This design was run with modified .lib files in place of the original ASAP7 PDK's. Gate delays, capacitances and power were changed (see the excerpt below), so these are not the results of the original ASAP7. The PDK's .lef, .gds and wire RC files are unchanged.

### config.mk
export PLATFORM = asap7
export DESIGN_NAME = arm_encode
export DESIGN_NICKNAME = d
export VERILOG_FILES = /design/src/rtl/arm_encode.sv
export SDC_FILE = /design/constraint.sdc
export NUM_CORES = 1
export LEC_CHECK = 0
export BUFFER_PORTS_ARGS = -buffer_cell BUFx2_ASAP7_75t_R
export CELL_PAD_IN_SITES_DETAIL_PLACEMENT = 1
export CELL_PAD_IN_SITES_GLOBAL_PLACEMENT = 1
export CORE_UTILIZATION = 48
export CORNER = TC
export DETAILED_ROUTE_END_ITERATION = 16
export PLACE_DENSITY = 0.94
export REMOVE_ABC_BUFFERS = 1
export SLEW_MARGIN = 10
export SYNTH_ARGS = -nofsm -noshare
export SYNTH_HDL_FRONTEND = slang
export SYNTH_SLANG_ARGS = --single-unit
export TC_NLDM_LIB_FILES = /design/modified/asap7sc7p5t_AO_RVT_TT_nldm_211120.lib /design/modified/asap7sc7p5t_INVBUF_RVT_TT_nldm_220122.lib /design/modified/asap7sc7p5t_OA_RVT_TT_nldm_211120.lib /design/modified/asap7sc7p5t_SIMPLE_RVT_TT_nldm_211120.lib /design/modified/asap7sc7p5t_SEQ_RVT_TT_nldm_220123.lib
### constraint.sdc
# times in ps, capacitances in fF
create_clock -name clk -period 440 [get_ports clk]
set_clock_uncertainty 15 [all_clocks]
set_input_delay 0 -clock clk [delete_from_list [all_inputs] [get_ports clk]]
set_output_delay 0 -clock clk [all_outputs]
set_load 5 [all_outputs]
### src/rtl/arm_encode.sv
// arm_encode: builds ARM data-processing and B/BL instruction words.
// Immediate operands are searched for an 8-bit value with an even rotate.
// Optional macro ARM_ENCODE_FAST_IMM_EN: test all 16 rotations in a single
// SEARCH cycle instead of one rotation per cycle.
module arm_encode (
    input  logic        clk,
    input  logic        reset,
    input  logic        in_valid,
    output logic        in_ready,
    input  logic [3:0]  cond,
    input  logic        is_branch,
    input  logic        link,
    input  logic [23:0] branch_offset,
    input  logic [3:0]  opcode,
    input  logic        s_bit,
    input  logic [3:0]  rd,
    input  logic [3:0]  rn,
    input  logic [3:0]  rm,
    input  logic [3:0]  rs,
    input  logic [1:0]  op2_kind,
    input  logic [31:0] imm32,
    input  logic [1:0]  shift_type,
    input  logic [4:0]  shift_imm,
    output logic        out_valid,
    input  logic        out_ready,
    output logic [31:0] inst,
    output logic        err
);

    typedef enum logic [1:0] {IDLE, SEARCH, OUT} state_t;

    typedef struct packed {
        logic [3:0]  cond;
        logic        is_branch;
        logic        link;
        logic [23:0] branch_offset;
        logic [3:0]  opcode;
        logic        s_bit;
        logic [3:0]  rd;
        logic [3:0]  rn;
        logic [3:0]  rm;
        logic [3:0]  rs;
        logic [1:0]  op2_kind;
        logic [31:0] imm32;
        logic [1:0]  shift_type;
        logic [4:0]  shift_imm;
    } req_t;

    state_t      state, state_nx;
    req_t        req;
    logic [3:0]  rot, rot_nx;
    logic        err_q, err_nx;
    logic [31:0] rot_val;
    logic        rot_hit;
    logic        accept;
    logic [31:0] word;

    // Rotate left by twice the 4-bit rotation field.
    function automatic logic [31:0] rol2(input logic [31:0] x, input logic [3:0] r);
        logic [63:0] t;
        t = {x, x} << {r, 1'b0};
        return t[63:32];
    endfunction

    assign accept    = in_valid && (state == IDLE);
    assign in_ready  = (state == IDLE);
    assign out_valid = (state == OUT);
    assign err       = (state == OUT) && err_q;

    // Candidate immediate for the current rotation; also yields imm8 in OUT.
    always_comb begin
        rot_val = rol2(req.imm32, rot);
        rot_hit = (rot_val[31:8] == 24'd0);
    end

`ifdef ARM_ENCODE_FAST_IMM_EN
    logic        fast_hit;
    logic [3:0]  fast_rot;
    logic [31:0] fast_t;

    // Priority search over all rotations; scanning downward leaves the lowest match.
    always_comb begin
        fast_hit = 1'b0;
        fast_rot = 4'd0;
        fast_t   = 32'd0;
        for (int i = 15; i >= 0; i--) begin
            fast_t = rol2(req.imm32, 4'(i));
            if (fast_t[31:8] == 24'd0) begin
                fast_hit = 1'b1;
                fast_rot = 4'(i);
            end
        end
    end
`endif

    // State, rotation and error registers; request captured on accept.
    always_ff @(posedge clk) begin
        if (reset) begin
            state <= IDLE;
            rot   <= 4'd0;
            err_q <= 1'b0;
            req   <= '0;
        end else begin
            state <= state_nx;
            rot   <= rot_nx;
            err_q <= err_nx;
            if (accept) begin
                req <= '{cond, is_branch, link, branch_offset, opcode, s_bit,
                         rd, rn, rm, rs, op2_kind, imm32, shift_type, shift_imm};
            end
        end
    end

    // Next-state logic: immediates go through SEARCH, everything else straight to OUT.
    always_comb begin
        state_nx = state;
        rot_nx   = rot;
        err_nx   = err_q;
        unique case (state)
            IDLE: begin
                if (in_valid) begin
                    rot_nx = 4'd0;
                    err_nx = 1'b0;
                    state_nx = (!is_branch && op2_kind == 2'd0) ? SEARCH : OUT;
                end
            end
            SEARCH: begin
`ifdef ARM_ENCODE_FAST_IMM_EN
                state_nx = OUT;
                rot_nx   = fast_rot;
                err_nx   = !fast_hit;
`else
                if (rot_hit) begin
                    state_nx = OUT;
                end else if (rot == 4'd15) begin
                    state_nx = OUT;
                    err_nx   = 1'b1;
                end else begin
                    rot_nx = rot + 4'd1;
                end
`endif
            end
            OUT: begin
                if (out_ready) state_nx = IDLE;
            end
            default: state_nx = IDLE;
        endcase
    end

    // Instruction assembly from the held request; zero unless presenting a good word.
    always_comb begin
        logic       cmp_op, mov_op;
        logic [11:0] op2;
        cmp_op = (req.opcode[3:2] == 2'b10);
        mov_op = (req.opcode[3:2] == 2'b11) && req.opcode[0];
        unique case (req.op2_kind)
            2'd0: op2 = {rot, rot_val[7:0]};
            2'd1: op2 = {8'h00, req.rm};
            2'd2: op2 = {req.shift_imm, req.shift_type, 1'b0, req.rm};
            default: op2 = {req.rs, 1'b0, req.shift_type, 1'b1, req.rm};
        endcase
        if (req.is_branch)
            word = {req.cond, 3'b101, req.link, req.branch_offset};
        else
            word = {req.cond, 2'b00, (req.op2_kind == 2'd0), req.opcode,
                    req.s_bit | cmp_op, mov_op ? 4'd0 : req.rn,
                    cmp_op ? 4'd0 : req.rd, op2};
        inst = (state == OUT && !err_q) ? word : 32'd0;
    end

endmodule

### asap7_excerpts/config.mk
# Excerpt of asap7/config.mk
# The design's config.mk overrides what is set with ?=.
export DONT_USE_CELLS          = *x1p*_ASAP7* *xp*_ASAP7*
export DONT_USE_CELLS          += SDF* ICG*
export IO_PLACER_H             ?= M4
export IO_PLACER_V             ?= M5
export MIN_ROUTING_LAYER       ?= M2
export MIN_CLK_ROUTING_LAYER   ?= M4
export MAX_ROUTING_LAYER       ?= M7
### asap7_excerpts/tech.lef
# Excerpt of asap7/lef/asap7_tech_1x_201209.lef
LAYER M1
  TYPE ROUTING ;
  DIRECTION VERTICAL ;
  PITCH 0.036 ;
  WIDTH 0.018 ;
END M1
LAYER M2
  TYPE ROUTING ;
  DIRECTION HORIZONTAL ;
  WIDTH 0.018 ;
  PITCH 0.045 0.036 ;
END M2
LAYER M3
  TYPE ROUTING ;
  DIRECTION VERTICAL ;
  PITCH 0.036 ;
  WIDTH 0.018 ;
END M3
LAYER M4
  TYPE ROUTING ;
  DIRECTION HORIZONTAL ;
  PITCH 0.048 ;
  WIDTH 0.024 ;
END M4
LAYER M5
  TYPE ROUTING ;
  DIRECTION VERTICAL ;
  PITCH 0.048 ;
  WIDTH 0.024 ;
END M5
LAYER M6
  TYPE ROUTING ;
  DIRECTION HORIZONTAL ;
  PITCH 0.064 ;
  WIDTH 0.032 ;
END M6
LAYER M7
  TYPE ROUTING ;
  DIRECTION VERTICAL ;
  PITCH 0.064 ;
  WIDTH 0.032 ;
  TYPE ROUTING ;
  DIRECTION VERTICAL ;
END M7
# Excerpt of asap7/lef/asap7sc7p5t_28_R_1x_220121a.lef
SITE asap7sc7p5t
  CLASS CORE ;
  SIZE 0.054 BY 0.270 ;
END asap7sc7p5t
### asap7_excerpts/setRC.tcl
# Excerpt of asap7/setRC.tcl
# Resistance in kohm and capacitance in fF, per um of wire. Final timing uses extracted values instead.
set_layer_rc -layer M2 -resistance 4.62311E-02 -capacitance 1.84542E-01
set_layer_rc -layer M3 -resistance 3.63251E-02 -capacitance 1.53955E-01
set_layer_rc -layer M4 -resistance 2.03083E-02 -capacitance 1.89434E-01
set_layer_rc -layer M5 -resistance 1.93005E-02 -capacitance 1.71593E-01
set_layer_rc -layer M6 -resistance 1.18619E-02 -capacitance 1.76146E-01
set_layer_rc -layer M7 -resistance 1.25311E-02 -capacitance 1.47030E-01
set_wire_rc -signal -resistance 3.23151E-02 -capacitance 1.73323E-01
set_wire_rc -clock -resistance 5.13971E-02 -capacitance 1.44549E-01
### asap7_excerpts/modified/cells.lib
/* modified .lib: these are not the original PDK's values */
/* Excerpt of the modified library that the flow read. Cells: for some kinds of gate, the type with
   the most total area after synthesis of the first run. Some cells of the worst setup path after
   layout of the first run are included. Delay tables are given for some arcs of that path, cut to
   the rows and columns near its slews and loads. Of an arc's conditions, only those that set its
   delay on the path are kept. Further tables are examples, with their first few index points only.
   Units and nominal conditions, the same in each file, are given once. Other cells, attributes and
   tables are omitted. */
/* /design/modified/asap7sc7p5t_AO_RVT_TT_nldm_211120.lib (modified) */
library (asap7sc7p5t_AO_RVT_TT_nldm_211120) {
  delay_model : table_lookup;
  capacitive_load_unit (1,ff);
  leakage_power_unit : "1pW";
  time_unit : "1ps";
  voltage_unit : "1V";
  input_threshold_pct_fall : 50;
  input_threshold_pct_rise : 50;
  nom_voltage : 0.7;
  output_threshold_pct_fall : 50;
  output_threshold_pct_rise : 50;
  slew_lower_threshold_pct_fall : 10;
  slew_lower_threshold_pct_rise : 10;
  slew_upper_threshold_pct_fall : 90;
  slew_upper_threshold_pct_rise : 90;
  lu_table_template (delay_template_7x7_x1) {
    variable_1 : input_net_transition;
    variable_2 : total_output_net_capacitance;
  }
  cell (AO21x1_ASAP7_75t_R) {
    area : 0.08748;
    leakage_power () {
      value : 190.493;
    }
    pin (Y) {
      direction : output;
      function : "(A1 * A2) + (B)";
      timing () {
        related_pin : "A1";
        timing_sense : positive_unate;
        timing_type : combinational;
        cell_rise (delay_template_7x7_x1) {
          index_1 ("5, 10, 20");
          index_2 ("0.72, 1.44, 2.88");
          values ( \
            "9.25568, 11.0723, 14.3734", \
            "9.87068, 11.6865, 14.9845", \
            "11.0004, 12.8181, 16.1228" \
          );
        }
      }
    }
    pin (A1) {
      direction : input;
      capacitance : 0.45594;
    }
    pin (A2) {
      direction : input;
      capacitance : 0.467416;
    }
    pin (B) {
      direction : input;
      capacitance : 0.468004;
    }
  }
}
/* /design/modified/asap7sc7p5t_INVBUF_RVT_TT_nldm_220122.lib (modified) */
library (asap7sc7p5t_INVBUF_RVT_TT_nldm_211120) {
  lu_table_template (delay_template_7x7_x1) {
    variable_1 : input_net_transition;
    variable_2 : total_output_net_capacitance;
  }
  power_lut_template (power_template_7x7_x1) {
    variable_1 : input_transition_time;
    variable_2 : total_output_net_capacitance;
  }
  cell (BUFx2_ASAP7_75t_R) {
    area : 0.0729;
    leakage_power () {
      value : 211.46;
    }
    pin (Y) {
      direction : output;
      function : "A";
      timing () {
        related_pin : "A";
        timing_sense : positive_unate;
        timing_type : combinational;
        cell_fall (delay_template_7x7_x1) {
          index_1 ("5, 10");
          index_2 ("5.76, 11.52");
          values ( \
            "25.1737, 34.2712", \
            "26.7788, 35.8768" \
          );
        }
      }
      internal_power () {
        related_pin : "A";
        rise_power (power_template_7x7_x1) {
          index_1 ("5, 10, 20");
          index_2 ("1.44, 2.88");
          values ( \
            "0.274593, 0.287724", \
            "0.268834, 0.280875", \
            "0.256846, 0.264533" \
          );
        }
      }
    }
    pin (A) {
      direction : input;
      capacitance : 0.550307;
    }
  }
  cell (INVx1_ASAP7_75t_R) {
    area : 0.04374;
    leakage_power () {
      value : 97.7133;
    }
    pin (Y) {
      direction : output;
      function : "!A";
      timing () {
        related_pin : "A";
        timing_sense : negative_unate;
        timing_type : combinational;
        cell_rise (delay_template_7x7_x1) {
          index_1 ("5, 10");
          index_2 ("0.72, 1.44");
          values ( \
            "6.49272, 9.25077", \
            "8.1774, 10.9189" \
          );
        }
      }
    }
    pin (A) {
      direction : input;
      capacitance : 0.619928;
    }
  }
}
/* /design/modified/asap7sc7p5t_OA_RVT_TT_nldm_211120.lib (modified) */
library (asap7sc7p5t_OA_RVT_TT_nldm_211120) {
  lu_table_template (delay_template_7x7_x1) {
    variable_1 : input_net_transition;
    variable_2 : total_output_net_capacitance;
  }
  power_lut_template (power_template_7x7_x1) {
    variable_1 : input_transition_time;
    variable_2 : total_output_net_capacitance;
  }
  cell (OA211x2_ASAP7_75t_R) {
    area : 0.11664;
    leakage_power () {
      value : 210.733;
    }
    pin (Y) {
      direction : output;
      function : "(A1 * B * C) + (A2 * B * C)";
      timing () {
        related_pin : "B";
        timing_sense : positive_unate;
        timing_type : combinational;
        when : "(A1 * A2 * C)";
        cell_fall (delay_template_7x7_x1) {
          index_1 ("5, 10, 20, 40");
          index_2 ("1.44, 2.88, 5.76");
          values ( \
            "23.5103, 26.1964, 30.5032", \
            "24.6797, 27.3883, 31.6698", \
            "26.891, 29.5865, 33.897", \
            "31.9776, 34.6375, 38.9821" \
          );
        }
      }
      internal_power () {
        related_pin : "C";
        when : "(!A1 * A2 * B)";
        rise_power (power_template_7x7_x1) {
          index_1 ("5, 10, 20");
          index_2 ("1.44, 2.88");
          values ( \
            "0.22259, 0.229902", \
            "0.220259, 0.227735", \
            "0.218598, 0.225501" \
          );
        }
      }
    }
    pin (A1) {
      direction : input;
      capacitance : 0.409997;
    }
    pin (A2) {
      direction : input;
      capacitance : 0.434203;
    }
    pin (B) {
      direction : input;
      capacitance : 0.330802;
    }
    pin (C) {
      direction : input;
      capacitance : 0.339741;
    }
  }
}
/* /design/modified/asap7sc7p5t_SIMPLE_RVT_TT_nldm_211120.lib (modified) */
library (asap7sc7p5t_SIMPLE_RVT_TT_nldm_211120) {
  lu_table_template (delay_template_7x7_x1) {
    variable_1 : input_net_transition;
    variable_2 : total_output_net_capacitance;
  }
  cell (AND2x2_ASAP7_75t_R) {
    area : 0.08748;
    leakage_power () {
      value : 221.683;
    }
    pin (Y) {
      direction : output;
      function : "(A * B)";
    }
    pin (A) {
      direction : input;
      capacitance : 0.541325;
    }
    pin (B) {
      direction : input;
      capacitance : 0.589481;
    }
  }
  cell (AND3x1_ASAP7_75t_R) {
    area : 0.08748;
    pin (Y) {
      direction : output;
      function : "(A * B * C)";
      timing () {
        related_pin : "C";
        timing_sense : positive_unate;
        timing_type : combinational;
        cell_fall (delay_template_7x7_x1) {
          index_1 ("5, 10, 20");
          index_2 ("0.72, 1.44, 2.88");
          values ( \
            "14.1562, 16.6681, 21.2376", \
            "15.8656, 18.3687, 22.9514", \
            "19.0577, 21.5534, 26.1469" \
          );
        }
      }
    }
    pin (A) {
      direction : input;
      capacitance : 0.660526;
    }
    pin (B) {
      direction : input;
      capacitance : 0.619377;
    }
    pin (C) {
      direction : input;
      capacitance : 0.618565;
    }
  }
  cell (NAND2x1_ASAP7_75t_R) {
    area : 0.08748;
    leakage_power () {
      value : 193.419;
    }
    pin (Y) {
      direction : output;
      function : "(!A) + (!B)";
      timing () {
        related_pin : "A";
        timing_sense : negative_unate;
        timing_type : combinational;
        cell_fall (delay_template_7x7_x1) {
          index_1 ("40, 80, 160");
          index_2 ("1.44, 2.88");
          values ( \
            "13.2104, 17.4208", \
            "16.6154, 22.0038", \
            "20.3209, 27.8803" \
          );
        }
      }
    }
    pin (A) {
      direction : input;
      capacitance : 1.14861;
    }
    pin (B) {
      direction : input;
      capacitance : 1.14878;
    }
  }
  cell (NOR2x1_ASAP7_75t_R) {
    area : 0.08748;
    leakage_power () {
      value : 105.861;
    }
    pin (Y) {
      direction : output;
      function : "(!A * !B)";
      timing () {
        related_pin : "A";
        timing_sense : negative_unate;
        timing_type : combinational;
        cell_rise (delay_template_7x7_x1) {
          index_1 ("5, 10, 20");
          index_2 ("0.72, 1.44");
          values ( \
            "5.31779, 6.92535", \
            "6.17932, 7.79957", \
            "7.54718, 9.3501" \
          );
        }
      }
    }
    pin (A) {
      direction : input;
      capacitance : 1.22166;
    }
    pin (B) {
      direction : input;
      capacitance : 1.24096;
    }
  }
  cell (OR2x2_ASAP7_75t_R) {
    area : 0.08748;
    leakage_power () {
      value : 237.294;
    }
    pin (Y) {
      direction : output;
      function : "(A) + (B)";
    }
    pin (A) {
      direction : input;
      capacitance : 0.60806;
    }
    pin (B) {
      direction : input;
      capacitance : 0.624917;
    }
  }
  cell (OR3x1_ASAP7_75t_R) {
    area : 0.08748;
    pin (Y) {
      direction : output;
      function : "(A) + (B) + (C)";
      timing () {
        related_pin : "C";
        timing_sense : positive_unate;
        timing_type : combinational;
        cell_fall (delay_template_7x7_x1) {
          index_1 ("5, 10, 20");
          index_2 ("0.72, 1.44, 2.88");
          values ( \
            "15.0987, 17.0293, 20.2377", \
            "15.7, 17.6422, 20.8553", \
            "16.8278, 18.7673, 21.9671" \
          );
        }
      }
    }
    pin (A) {
      direction : input;
      capacitance : 0.709811;
    }
    pin (B) {
      direction : input;
      capacitance : 0.663674;
    }
    pin (C) {
      direction : input;
      capacitance : 0.664018;
    }
  }
  cell (TIELOx1_ASAP7_75t_R) {
    area : 0.04374;
    leakage_power () {
      value : 2.08604;
    }
    pin (L) {
      direction : output;
      function : "0";
    }
  }
}
/* /design/modified/asap7sc7p5t_SEQ_RVT_TT_nldm_220123.lib (modified) */
library (asap7sc7p5t_SEQ_RVT_TT_nldm_220123) {
  lu_table_template (delay_template_7x7) {
    variable_1 : input_net_transition;
    variable_2 : total_output_net_capacitance;
  }
  power_lut_template (passive_power_template_7x1) {
    variable_1 : input_transition_time;
  }
  cell (DFFHQNx1_ASAP7_75t_R) {
    area : 0.2916;
    leakage_power () {
      value : 340.011;
    }
    pin (QN) {
      direction : output;
      function : "IQN";
    }
    pin (CLK) {
      direction : input;
      capacitance : 0.569683;
      internal_power () {
        when : "(!D * !QN)";
        fall_power (passive_power_template_7x1) {
          index_1 ("5, 10");
          values ( \
            "0.872232, 0.867016" \
          );
        }
      }
    }
    pin (D) {
      direction : input;
      capacitance : 0.670586;
    }
    ff (IQN,IQNN) {
      clocked_on : "CLK";
      next_state : "!D";
    }
  }
  cell (DFFHQNx2_ASAP7_75t_R) {
    area : 0.30618;
    pin (QN) {
      direction : output;
      function : "IQN";
      timing () {
        related_pin : "CLK";
        timing_sense : non_unate;
        timing_type : rising_edge;
        cell_rise (delay_template_7x7) {
          index_1 ("10, 20, 40");
          index_2 ("11.52, 23.04, 46.08");
          values ( \
            "75.5179, 97.3758, 138.496", \
            "78.4001, 100.258, 141.375", \
            "83.2271, 105.085, 146.208" \
          );
        }
      }
    }
    pin (CLK) {
      direction : input;
      capacitance : 0.569831;
    }
    pin (D) {
      direction : input;
      capacitance : 0.670835;
    }
    ff (IQN,IQNN) {
      clocked_on : "CLK";
      next_state : "!D";
    }
  }
}
The following results are with the modified .lib, not the original.
# --- Yosys cells after proc, flatten, opt, wreduce, memory -nomap -nowiden ---
# Cells that the tools add are included.
# W data, S select, Z words.
classes:
  add_sub_neg: 1
  n_eq_ne: 13
  n_shift: 1
  n_mux: 19
  bitwise: 1
  n_reduce_logical: 15
op_table:
  columns: ["cell", "n"]
  rows:
  - ["$shl A64 B5 Y64", 1]
  - ["$pmux W12 S3", 1]
  - ["$mux W32", 1]
  - ["$mux W28", 1]
  - ["$logic_not A24 Y1", 1]
  - ["$mux W4", 5]
  - ["$mux W2", 5]
  - ["$eq A2 B2 Y1 const B", 4]
  - ["$ne A2 B2 Y1 const B", 4]
  - ["$pmux W4 S2", 1]
  - ["$reduce_and A4 Y1", 2]
  - ["$logic_not A2 Y1", 3]
  - ["$pmux W2 S3", 1]
  - ["$logic_and A1 B1 Y1", 5]
  - ["$add A4 B1 Y4 const B", 1]
  - ["$eq A2 B1 Y1 const B", 2]
  - ["$eq A4 B4 Y1 const B", 1]
  - ["$mux W1", 3]
  - ["$ne A3 B3 Y1 const B", 1]
  - ["$reduce_and A3 Y1", 1]
  - ["$logic_not A1 Y1", 2]
  - ["$ne A2 B1 Y1 const B", 1]
  - ["$pmux W1 S2", 1]
  - ["$reduce_bool A2 Y1", 1]
  - ["$or A1 B1 Y1", 1]
word_totals:
  register_bits: 99
  in_bits: 96

# --- Logic depth before layout (Yosys ltp) ---
# Gate-level depths: netlist of the first run.
depth:
  ltp_word: 5
  ltp_mapped: 13
  mapped_depth_nobuf: 8

# --- Worst setup path before layout of the first run ---
# OpenSTA, ideal clock, no wires.
synth_timing:
  path_kind: "register to register"
  startpoint: "reg rot[1]"
  endpoint: "reg state[0]"
  setup_time_ps: 4.3
  t_arrival_ps: 271.2
  t_required_ps: 420.7
  path_slack_ps: 149.6
  path_stages_with_launch: 13
  path_buffers: 4
  synth_period_minus_slack_ps: 290.4
  path_cell_list: "DFFHQNx1 -> BUFx12f -> INVx2 -> BUFx3 -> AOI21x1 -> OA33x2 -> NAND3x1 -> AND5x1 -> OA211x2 -> BUFx6f -> OAI21x1 -> OA211x2 -> BUFx6f"
synth_via:
  elab_chain_len: 4
  word_cells_on_any_way: 7
synth_lines:
  columns: ["element", "line", "source"]
  rows:
  - ["start: declaration", "51", "logic [3:0] rot, rot_nx;"]
  - ["start signal: assignment", "105", "rot <= rot_nx;"]
  - ["$shl A64 B5 Y64", "61", "t = {x, x} << {r, 1'b0};"]
  - ["$logic_not A24 Y1", "73", "rot_hit = (rot_val[31:8] == 24'd0);"]
  - ["$ne A3 B3 Y1 (no source line) / $mux W2 (equally long branches)", null, null]
  - ["$reduce_and A3 Y1 (no source line) / $pmux W2 S3 (equally long branches)", null, null]
  - ["end signal: assignment", "104", "state <= state_nx;"]
  - ["end: declaration", "49", "state_t state, state_nx;"]
# Several ways; a longest one is shown, not always the timed one.
# A chain may end at the register's enable or synchronous reset.

# --- Final worst setup path of the first run ---
layout_timing:
  startpoint: "reg rot[1]"
  endpoint: "out inst[3]"
layout_via:
  elab_chain_len: 4
layout_lines:
  columns: ["element", "line", "source"]
  rows:
  - ["$shl A64 B5 Y64", "61", null]
  - ["$pmux W12 S3", "156", "unique case (req.op2_kind)"]
  - ["$mux W28", "162", "if (req.is_branch)"]
  - ["$mux W32", "168", "inst = (state == OUT && !err_q) ? word : 32'd0;"]
  - ["end: declaration", "26", "output logic [31:0] inst,"]
# Every way passes these cells.

# --- The excerpt's cells in the synthesized netlist of the first run ---
synth_cells_by_type:
  columns: ["lib_cell", "n", "total_area_um2"]
  rows:
  - ["DFFHQNx1", 99, 28.868]
  - ["OA211x2", 147, 17.146]
  - ["BUFx2", 165, 12.028]
  - ["NAND2x1", 104, 9.098]
  - ["OR2x2", 58, 5.074]
  - ["AO21x1", 32, 2.799]
  - ["OR3x1", 30, 2.624]
  - ["INVx1", 58, 2.537]
  - ["AND2x2", 28, 2.449]
  - ["AND3x1", 23, 2.012]
  - ["NOR2x1", 20, 1.750]
  - ["TIELOx1", 1, 0.044]
  - ["types not in the excerpt (27)", 128, 16.519]
  - ["all cells", 893, 102.949]

# --- Slew, load and delay along the final worst setup path of the first run ---
# Loads are pin plus wire capacitance. Wire resistance can move a delay away from a plain table lookup.
layout_path_start:
  path_kind: "register to output"
  launch_clock_arrival_ps: 66.2
layout_arcs:
  columns: ["lib_cell", "pins", "edge_in_out", "input_wire_delay_ps", "input_slew_ps", "fanout", "output_load_fF", "cell_delay_ps", "out_arrival_ps"]
  rows:
  - ["DFFHQNx2", "CLK->QN", "rise->rise", 0.0, 32.1, 19, 19.41, 93.9, 160.2]
  - ["BUFx6f", "A->Y", "rise->rise", 4.1, 94.7, 27, 23.08, 42.0, 206.3]
  - ["NAND2x1", "A->Y", "rise->fall", 5.2, 43.8, 3, 2.41, 16.4, 227.9]
  - ["OA211x2", "B->Y", "fall->fall", 0.1, 19.6, 2, 1.59, 27.0, 255.1]
  - ["OR3x1", "C->Y", "fall->fall", 0.1, 12.1, 1, 1.12, 17.0, 272.1]
  - ["OA211x2", "B->Y", "fall->fall", 0.2, 8.5, 1, 1.56, 24.5, 296.8]
  - ["OR3x1", "C->Y", "fall->fall", 0.4, 11.7, 1, 1.12, 16.9, 314.0]
  - ["AND3x1", "C->Y", "fall->fall", 0.2, 8.7, 1, 1.09, 16.7, 330.9]
  - ["OA21x2", "A2->Y", "fall->fall", 0.2, 13.6, 1, 0.82, 16.6, 347.6]
  - ["BUFx2", "A->Y", "fall->fall", 0.1, 7.2, 1, 6.14, 25.7, 373.4]
layout_path_end:
  t_arrival_ps: 375.0
  t_required_ps: 425.0
  path_slack_ps: 50.0

The following results are with the modified .lib, not the original.
==> results of run 1 <==
[cell families (layout without fill, tap and decap cells)]
kind of cell,Yosys count,after routing,synth area share [%]
other,1,1,0.0425
buffers and inverters,238,653,16.1
AOI/OAI and AO/OA,276,276,31.5
and+or+nand+nor,279,279,24.3
DFF,99,99,28.0
[registers in the layout (all words and copies together), names as in the netlist]
name and flops:
req 92, state 2, err_q 1, rot 4
[layout by cell type (no fill, tap or decap), types with 3 or more instances in the layout]
cell type     instances
AO32x1                6
AND2x2               28
BUFx2               566
OR4x1                 4
AOI211x1              7
NAND2x1             104
BUFx4                 9
OR3x1                30
AO211x2               3
OAI21x1              14
AO22x1                6
AO21x1               32
BUFx3                 6
INVx1                57
NOR3x1                3
AND5x1                4
OR2x2                58
NOR2x1               20
CKINVDCx5p33          3
AOI21x1              14
DFFHQNx1             97
BUFx6f                7
AND3x1               23
OA211x2             147
OA21x2               31
OAI22x1               7
[worst register-to-register path, stage delays in order, from the launching register on]
cell and delay (ps):
DFFHQNx2 95, INVx2 65, AOI21x1 20, OA33x2 29, NAND3x1 13, AND5x1 39, OA211x2 31, OAI21x1 11
BUFx2 19, OA211x2 21, BUFx2 18
[area by class of cell]
cell class                      instances  area (µm²)  share of cell area, %
Clock buffer                           11        1.06                  0.777
Clock inverter                          5        1.14                  0.830
Inverter                               60        2.68                   1.96
Multi-Input combinational cell        555        57.4                   41.9
Sequential cell                        99        28.9                   21.1
Tap cell                              106        3.09                   2.26
Tie cell                                1      0.0437                 0.0319
Timing Repair Buffer                  577        42.7                   31.1
[repair_timing]
| item | 4_1_cts | 5_1_grt |
|---|---|---|
| hold buffers | 199 | 236 |
| setup buffers | 0 | 0 |
| hold endpoints to repair | 99 | 96 |
[metal layers]
| metal | track usage, % | wire [µm] |
|---|---|---|
| M5 | 3.32 | 124 |
| M4 | 2.38 | 286 |
| M7 | 0 | 0 |
| M3 | 25.4 | 2110 |
| M2 | 25.7 | 1210 |
| M6 | 0 | 1 |
[power breakdown]
group,total [mW],switching [mW],internal (mW)
registers,0.658,0.0816,0.576
clock network,0.193,0.116,0.0772
logic,0.979,0.394,0.585
total,1.83,0.591,1.24
[through the flow]
stage	hold WS, ps	setup TNS (ps)	std cells
after floorplan	-11.6	-6802	715
after global placement	9.37	0	963
after detailed placement	9.49	0	963
after CTS	-63.7	0	1178
after global routing	-16.6	0	1414
final	-14.4	0	1414
[worst min-delay path by stage]
stage,start,end,slack [ps],cells after the start
global placement,is_branch,req[87],9,2
floorplan,reset,rot[0],-12,2
finish,imm32[20],req[27],-14,5
detailed placement,is_branch,req[87],9,2
global route,imm32[20],req[27],-17,5
CTS,imm32[0],req[7],-64,2
==> flow_summary.ini, run 1 <==
[sta]
finalSetupViolations = 0
rsz0062_at_grt = no
max_slew_margin_pct = 21.8
hold_viol = 7
fin_crit_ps = 390
fin_ws_ps = 50.0
holdWs_ps = -14.4
fmax_mhz = 2560
worst_pin_slew_ps = 250
fin_crit_sh_pct = 88.6
slew_viol_final = 0

[synthesis]
synth-main-ff-cell = DFFHQNx1
netlist_area_um2 = 103
synth_top_cell_area_share_pct = 28.0
synth-async-reset-ratio_pct = 0
yosysWarnings = 1
yosysTopAreaCell = DFFHQNx1
synth_most_common_cell = BUFx2
ys_ff_latch = 99
yosys-top-cells-count = 165 x BUFx2, 147 x OA211x2, 104 x NAND2x1, 99 x DFFHQNx1
syn_inst = 893
syn_avg_cell_area_um2 = 0.115
ys_seq_area_share_pct = 28.0
yosys-top-cells-area = DFFHQNx1 28%, OA211x2 17%, BUFx2 12%
yosysUniqueCellTypes = 39

[global_route]
grt_pass1_wl_mm = 4.26
grt_max_degree = 97
grt_pass1_vias = 8384
grt_usage_pct = 11.8
grt_overflow = 0

[detailed_routing]
wl_mm = 3.73
wl_per_cell_um = 2.64
antenna_left = 0
first_pass_iters = 4
vias_per_cell = 7.27
drc = 0
drt_iter0_drc = 241
vias = 10300

[power_and_ir_drop]
max-vdd-ir-drop_mv = 4.19
p_leak_nw = 190
powerDensity_nw_per_um2 = 13400
p_total_mw = 1.83

[clock_tree]
cts_root_buffer = BUFx4
cts.clk_slew.worst_paths_ps = 32
clock_sinks = 99
cts_resized = 0
htree_num_levels = 3
cts_buffers = 9
cts_tree = done
clk_path_buf_depth = 2
insertion_delay_ps = 68

[floorplanning]
ios = 131
num_rows = 53
die-area_um2 = 277
die_h_um = 16.6
die_w_um = 16.6
core-area_um2 = 209
initial_core_util_pct = 49.3

[critical_path]
start_kind = flip-flop
reg2reg_depth = 10
critPathMaxFanout = 27
crit_chain = BUFx6f, NAND2x1, OA211x2, OR3x1, OA211x2, OR3x1, AND3x1, OA21x2, BUFx2
r2r_end = state[0]
critPathSlowestCell = DFFHQNx2
critical_path_buf_inv_count = 2
critPathMaxStageDelay_ps = 94
critPathTopFamily = flip-flops
crit_arrival_ps = 375
worst-endpoint-required_ps = 425
crit_start = rot[1]
r2r_setup_slack_ps = 66
crit_end = inst[3]
worstSetupEndpointType = output pin
critPathKind = reg2out
r2r-start = rot[1]
path_depth = 9

[final_layout]
drive_gt1_share_pct = 66.7
fin_util_pct = 65.7
fin_nets = 1399
final_design_area_no_fill_um2 = 137
antennaDiodeCount = 0
area_growth_pct = 33.1
fillers = 1812

[placement]
pre_cts_ws_ps = 95.5
io_buffers = 129
dp_hpwl_mm = 1.67
place.gp.congestion = 0.601
place_area_um2 = 103

[hold_path]
hold_path.class = in2reg

[outcome]
violations = negative hold slack
outcome = complete, but fails checks

[flow_run]
cap_violations = 0
(Power assumes the default switching activity.)
==> run 2, diff against run 1 <==
Settings changed: BUFFER_PORTS_ARGS -buffer_cell BUFx2_ASAP7_75t_R to not set, CORE_UTILIZATION 48 to 53, DONT_BUFFER_PORTS set to 1.
The following results are with the modified .lib, not the original.
==> run 2 against run 1 <==
First-iteration DRC count is 6.2% lower; utilization is 1.5 points lower; critical path depth stayed put; worst hold slack worse by 37 ps; global-route usage is 0.78 points higher; the flow still finishes with violations (negative hold slack); via count is 6.1% lower; final cell count is 14% lower; worst setup slack worse by 5.1 ps; clock power is 9% higher; register-to-register slack worse by 21 ps.
==> flow_summary.ini, run 2 (synthesis gave the netlist of run 1 again) <==
[detailed_routing]
wl_per_cell_um = 3.02
drt_iter0_drc = 226
vias_per_cell = 7.93
antenna_left = 0
first_pass_iters = 4
vias = 9654
wl_mm = 3.68
drc = 0

[floorplanning]
ios = 131
die_w_um = 15.9
num_rows = 51
core-area_um2 = 191
die-area_um2 = 254
die_h_um = 15.9
initial_core_util_pct = 53.9

[hold_path]
worstHoldPathCells = 3
hold_path.class = in2reg
hold_end = req[41]
min_from = rs[0]

[sta]
fin_crit_sh_pct = 89.8
worst_pin_slew_ps = 255
fmax_mhz = 2530
fin_crit_ps = 395
holdWs_ps = -51.6
finalSetupViolations = 0
rsz0062_at_grt = no
slew_viol_final = 0
hold_viol = 51
tns_ps = 0
max_slew_margin_pct = 20.4

[power_and_ir_drop]
max-vdd-ir-drop_mv = 4.22
p_clk_share_pct = 11.2
pwr-share-comb_pct = 53.5
pwr-share-seq_pct = 35.3
p_int_mw = 1.25
powerDensity_nw_per_um2 = 15200
p_leak_nw = 170
p_switching_mw = 0.618
p_total_mw = 1.87
p_sw_share_pct = 33.1

[critical_path]
critPathTopFamily = buffers and inverters
critPathMaxFanout = 104
critPathKind = reg2reg
r2r_setup_slack_ps = 45
critical_path_buf_inv_count = 5
cp_common_cell = BUFx2
worst-endpoint-required_ps = 483
start_kind = flip-flop
worstSetupEndpointType = flip-flop
r2r-start = state[0]
reg2reg_depth = 9
crit_chain = AND2x2, NAND2x1, BUFx2, BUFx6f, NAND2x1, OA211x2, BUFx2, BUFx2, BUFx2
critPathSlowestCell = DFFHQNx1
r2r_end = req[90]
crit_arrival_ps = 438
critPathMaxStageDelay_ps = 87

[placement]
place_inst = 827
place_area_um2 = 93.2
place.gp.congestion = 0.608
dp_hpwl_mm = 1.61
io_buffers = 0

[outcome]
violations = negative hold slack
outcome = complete, but fails checks

[final_layout]
area_growth_pct = 19.0
drive_gt1_share_pct = 60.9
antennaDiodeCount = 0
reg_top3 = req x92, rot x4, state x2
final_common_cell = BUFx2
fin_nets = 1206
final_design_area_no_fill_um2 = 123
final_cell_mix = 374 x BUFx2, 147 x OA211x2, 104 x NAND2x1
largest_register_ffs = 92
fin_util_pct = 64.1
fillers = 1561
final_cells = 1217
top_register = req

[global_route]
grt_overflow = 0
grt_pass1_vias = 7716
grt_max_degree = 105
grt_pass1_wl_mm = 4.01
grt_usage_pct = 12.5

[clock_tree]
cts.clk_slew.worst_paths_ps = 44
cts_buffers = 9
cts_resized = 0
htree_num_levels = 3
postCtsSetupBuffers = 0
cts_root_buffer = BUFx4
cts_hold_buf = 169
insertion_delay_ps = 69
clock_sinks = 99
cts_tree = done
clk_path_buf_depth = 2

[flow_run]
cap_violations = 0
## run 2: cell count changes in the layout (fill, tap and decap cells not counted), sizes merged
cell	previous run	this run
BUF	588	393
INV	62	65
CKINVDC	3	2
## run 2: worst max path at each step
stage | startpoint | endpoint | cells past startpoint
finish | state[0] | req[90] | 9
global route | rot[1] | state[0] | 11
detailed placement | rot[1] | rot[2] | 9
CTS | rot[1] | inst[2] | 8
global placement | rot[1] | rot[2] | 9
floorplan | rot[1] | state[0] | 8
## run 2: worst min-delay path, cell delays in order
cell	delay (ps)
BUFx2	15
OA211x2	21
BUFx2	18
## run 2: final cells by class
type	instances	area [µm²]	area share, %
Clock buffer	9	0.919	0.750
Clock inverter	7	1.21	0.988
Inverter	60	2.68	2.19
Multi-Input combinational cell	555	57.4	46.9
Sequential cell	99	28.9	23.6
Tap cell	102	2.97	2.43
Tie cell	1	0.0437	0.0357
Timing Repair Buffer	384	28.4	23.2
## run 2: power groups by stage
stage / combinational (mW) / sequential [mW] / clock, mW
6_report: 0.998 / 0.658 / 0.210
5_1_grt: 1.02 / 0.662 / 0.215
4_1_cts: 0.807 / 0.649 / 0.200
3_5_place_dp: 0.701 / 0.668 / 0
3_3_place_gp: 0.694 / 0.667 / 0
2_1_floorplan: 0.660 / 0.667 / 0
## run 2: stage by stage
step / worst slack [ps] / hold WS (ps)
final: 44.9 / -51.6
after global routing: 51.9 / -54.8
after CTS: 78.8 / -79.7
after detailed placement: 95.0 / -10.7
after global placement: 98.2 / -10.8
after floorplan: -111 / -11.6
## run 2: per-layer routing
layer	global-route usage (%)	wire length, µm
M2	26.5	1040
M3	27.4	1970
M4	2.19	324
M5	4.55	336
M6	0	0
M7	0	0
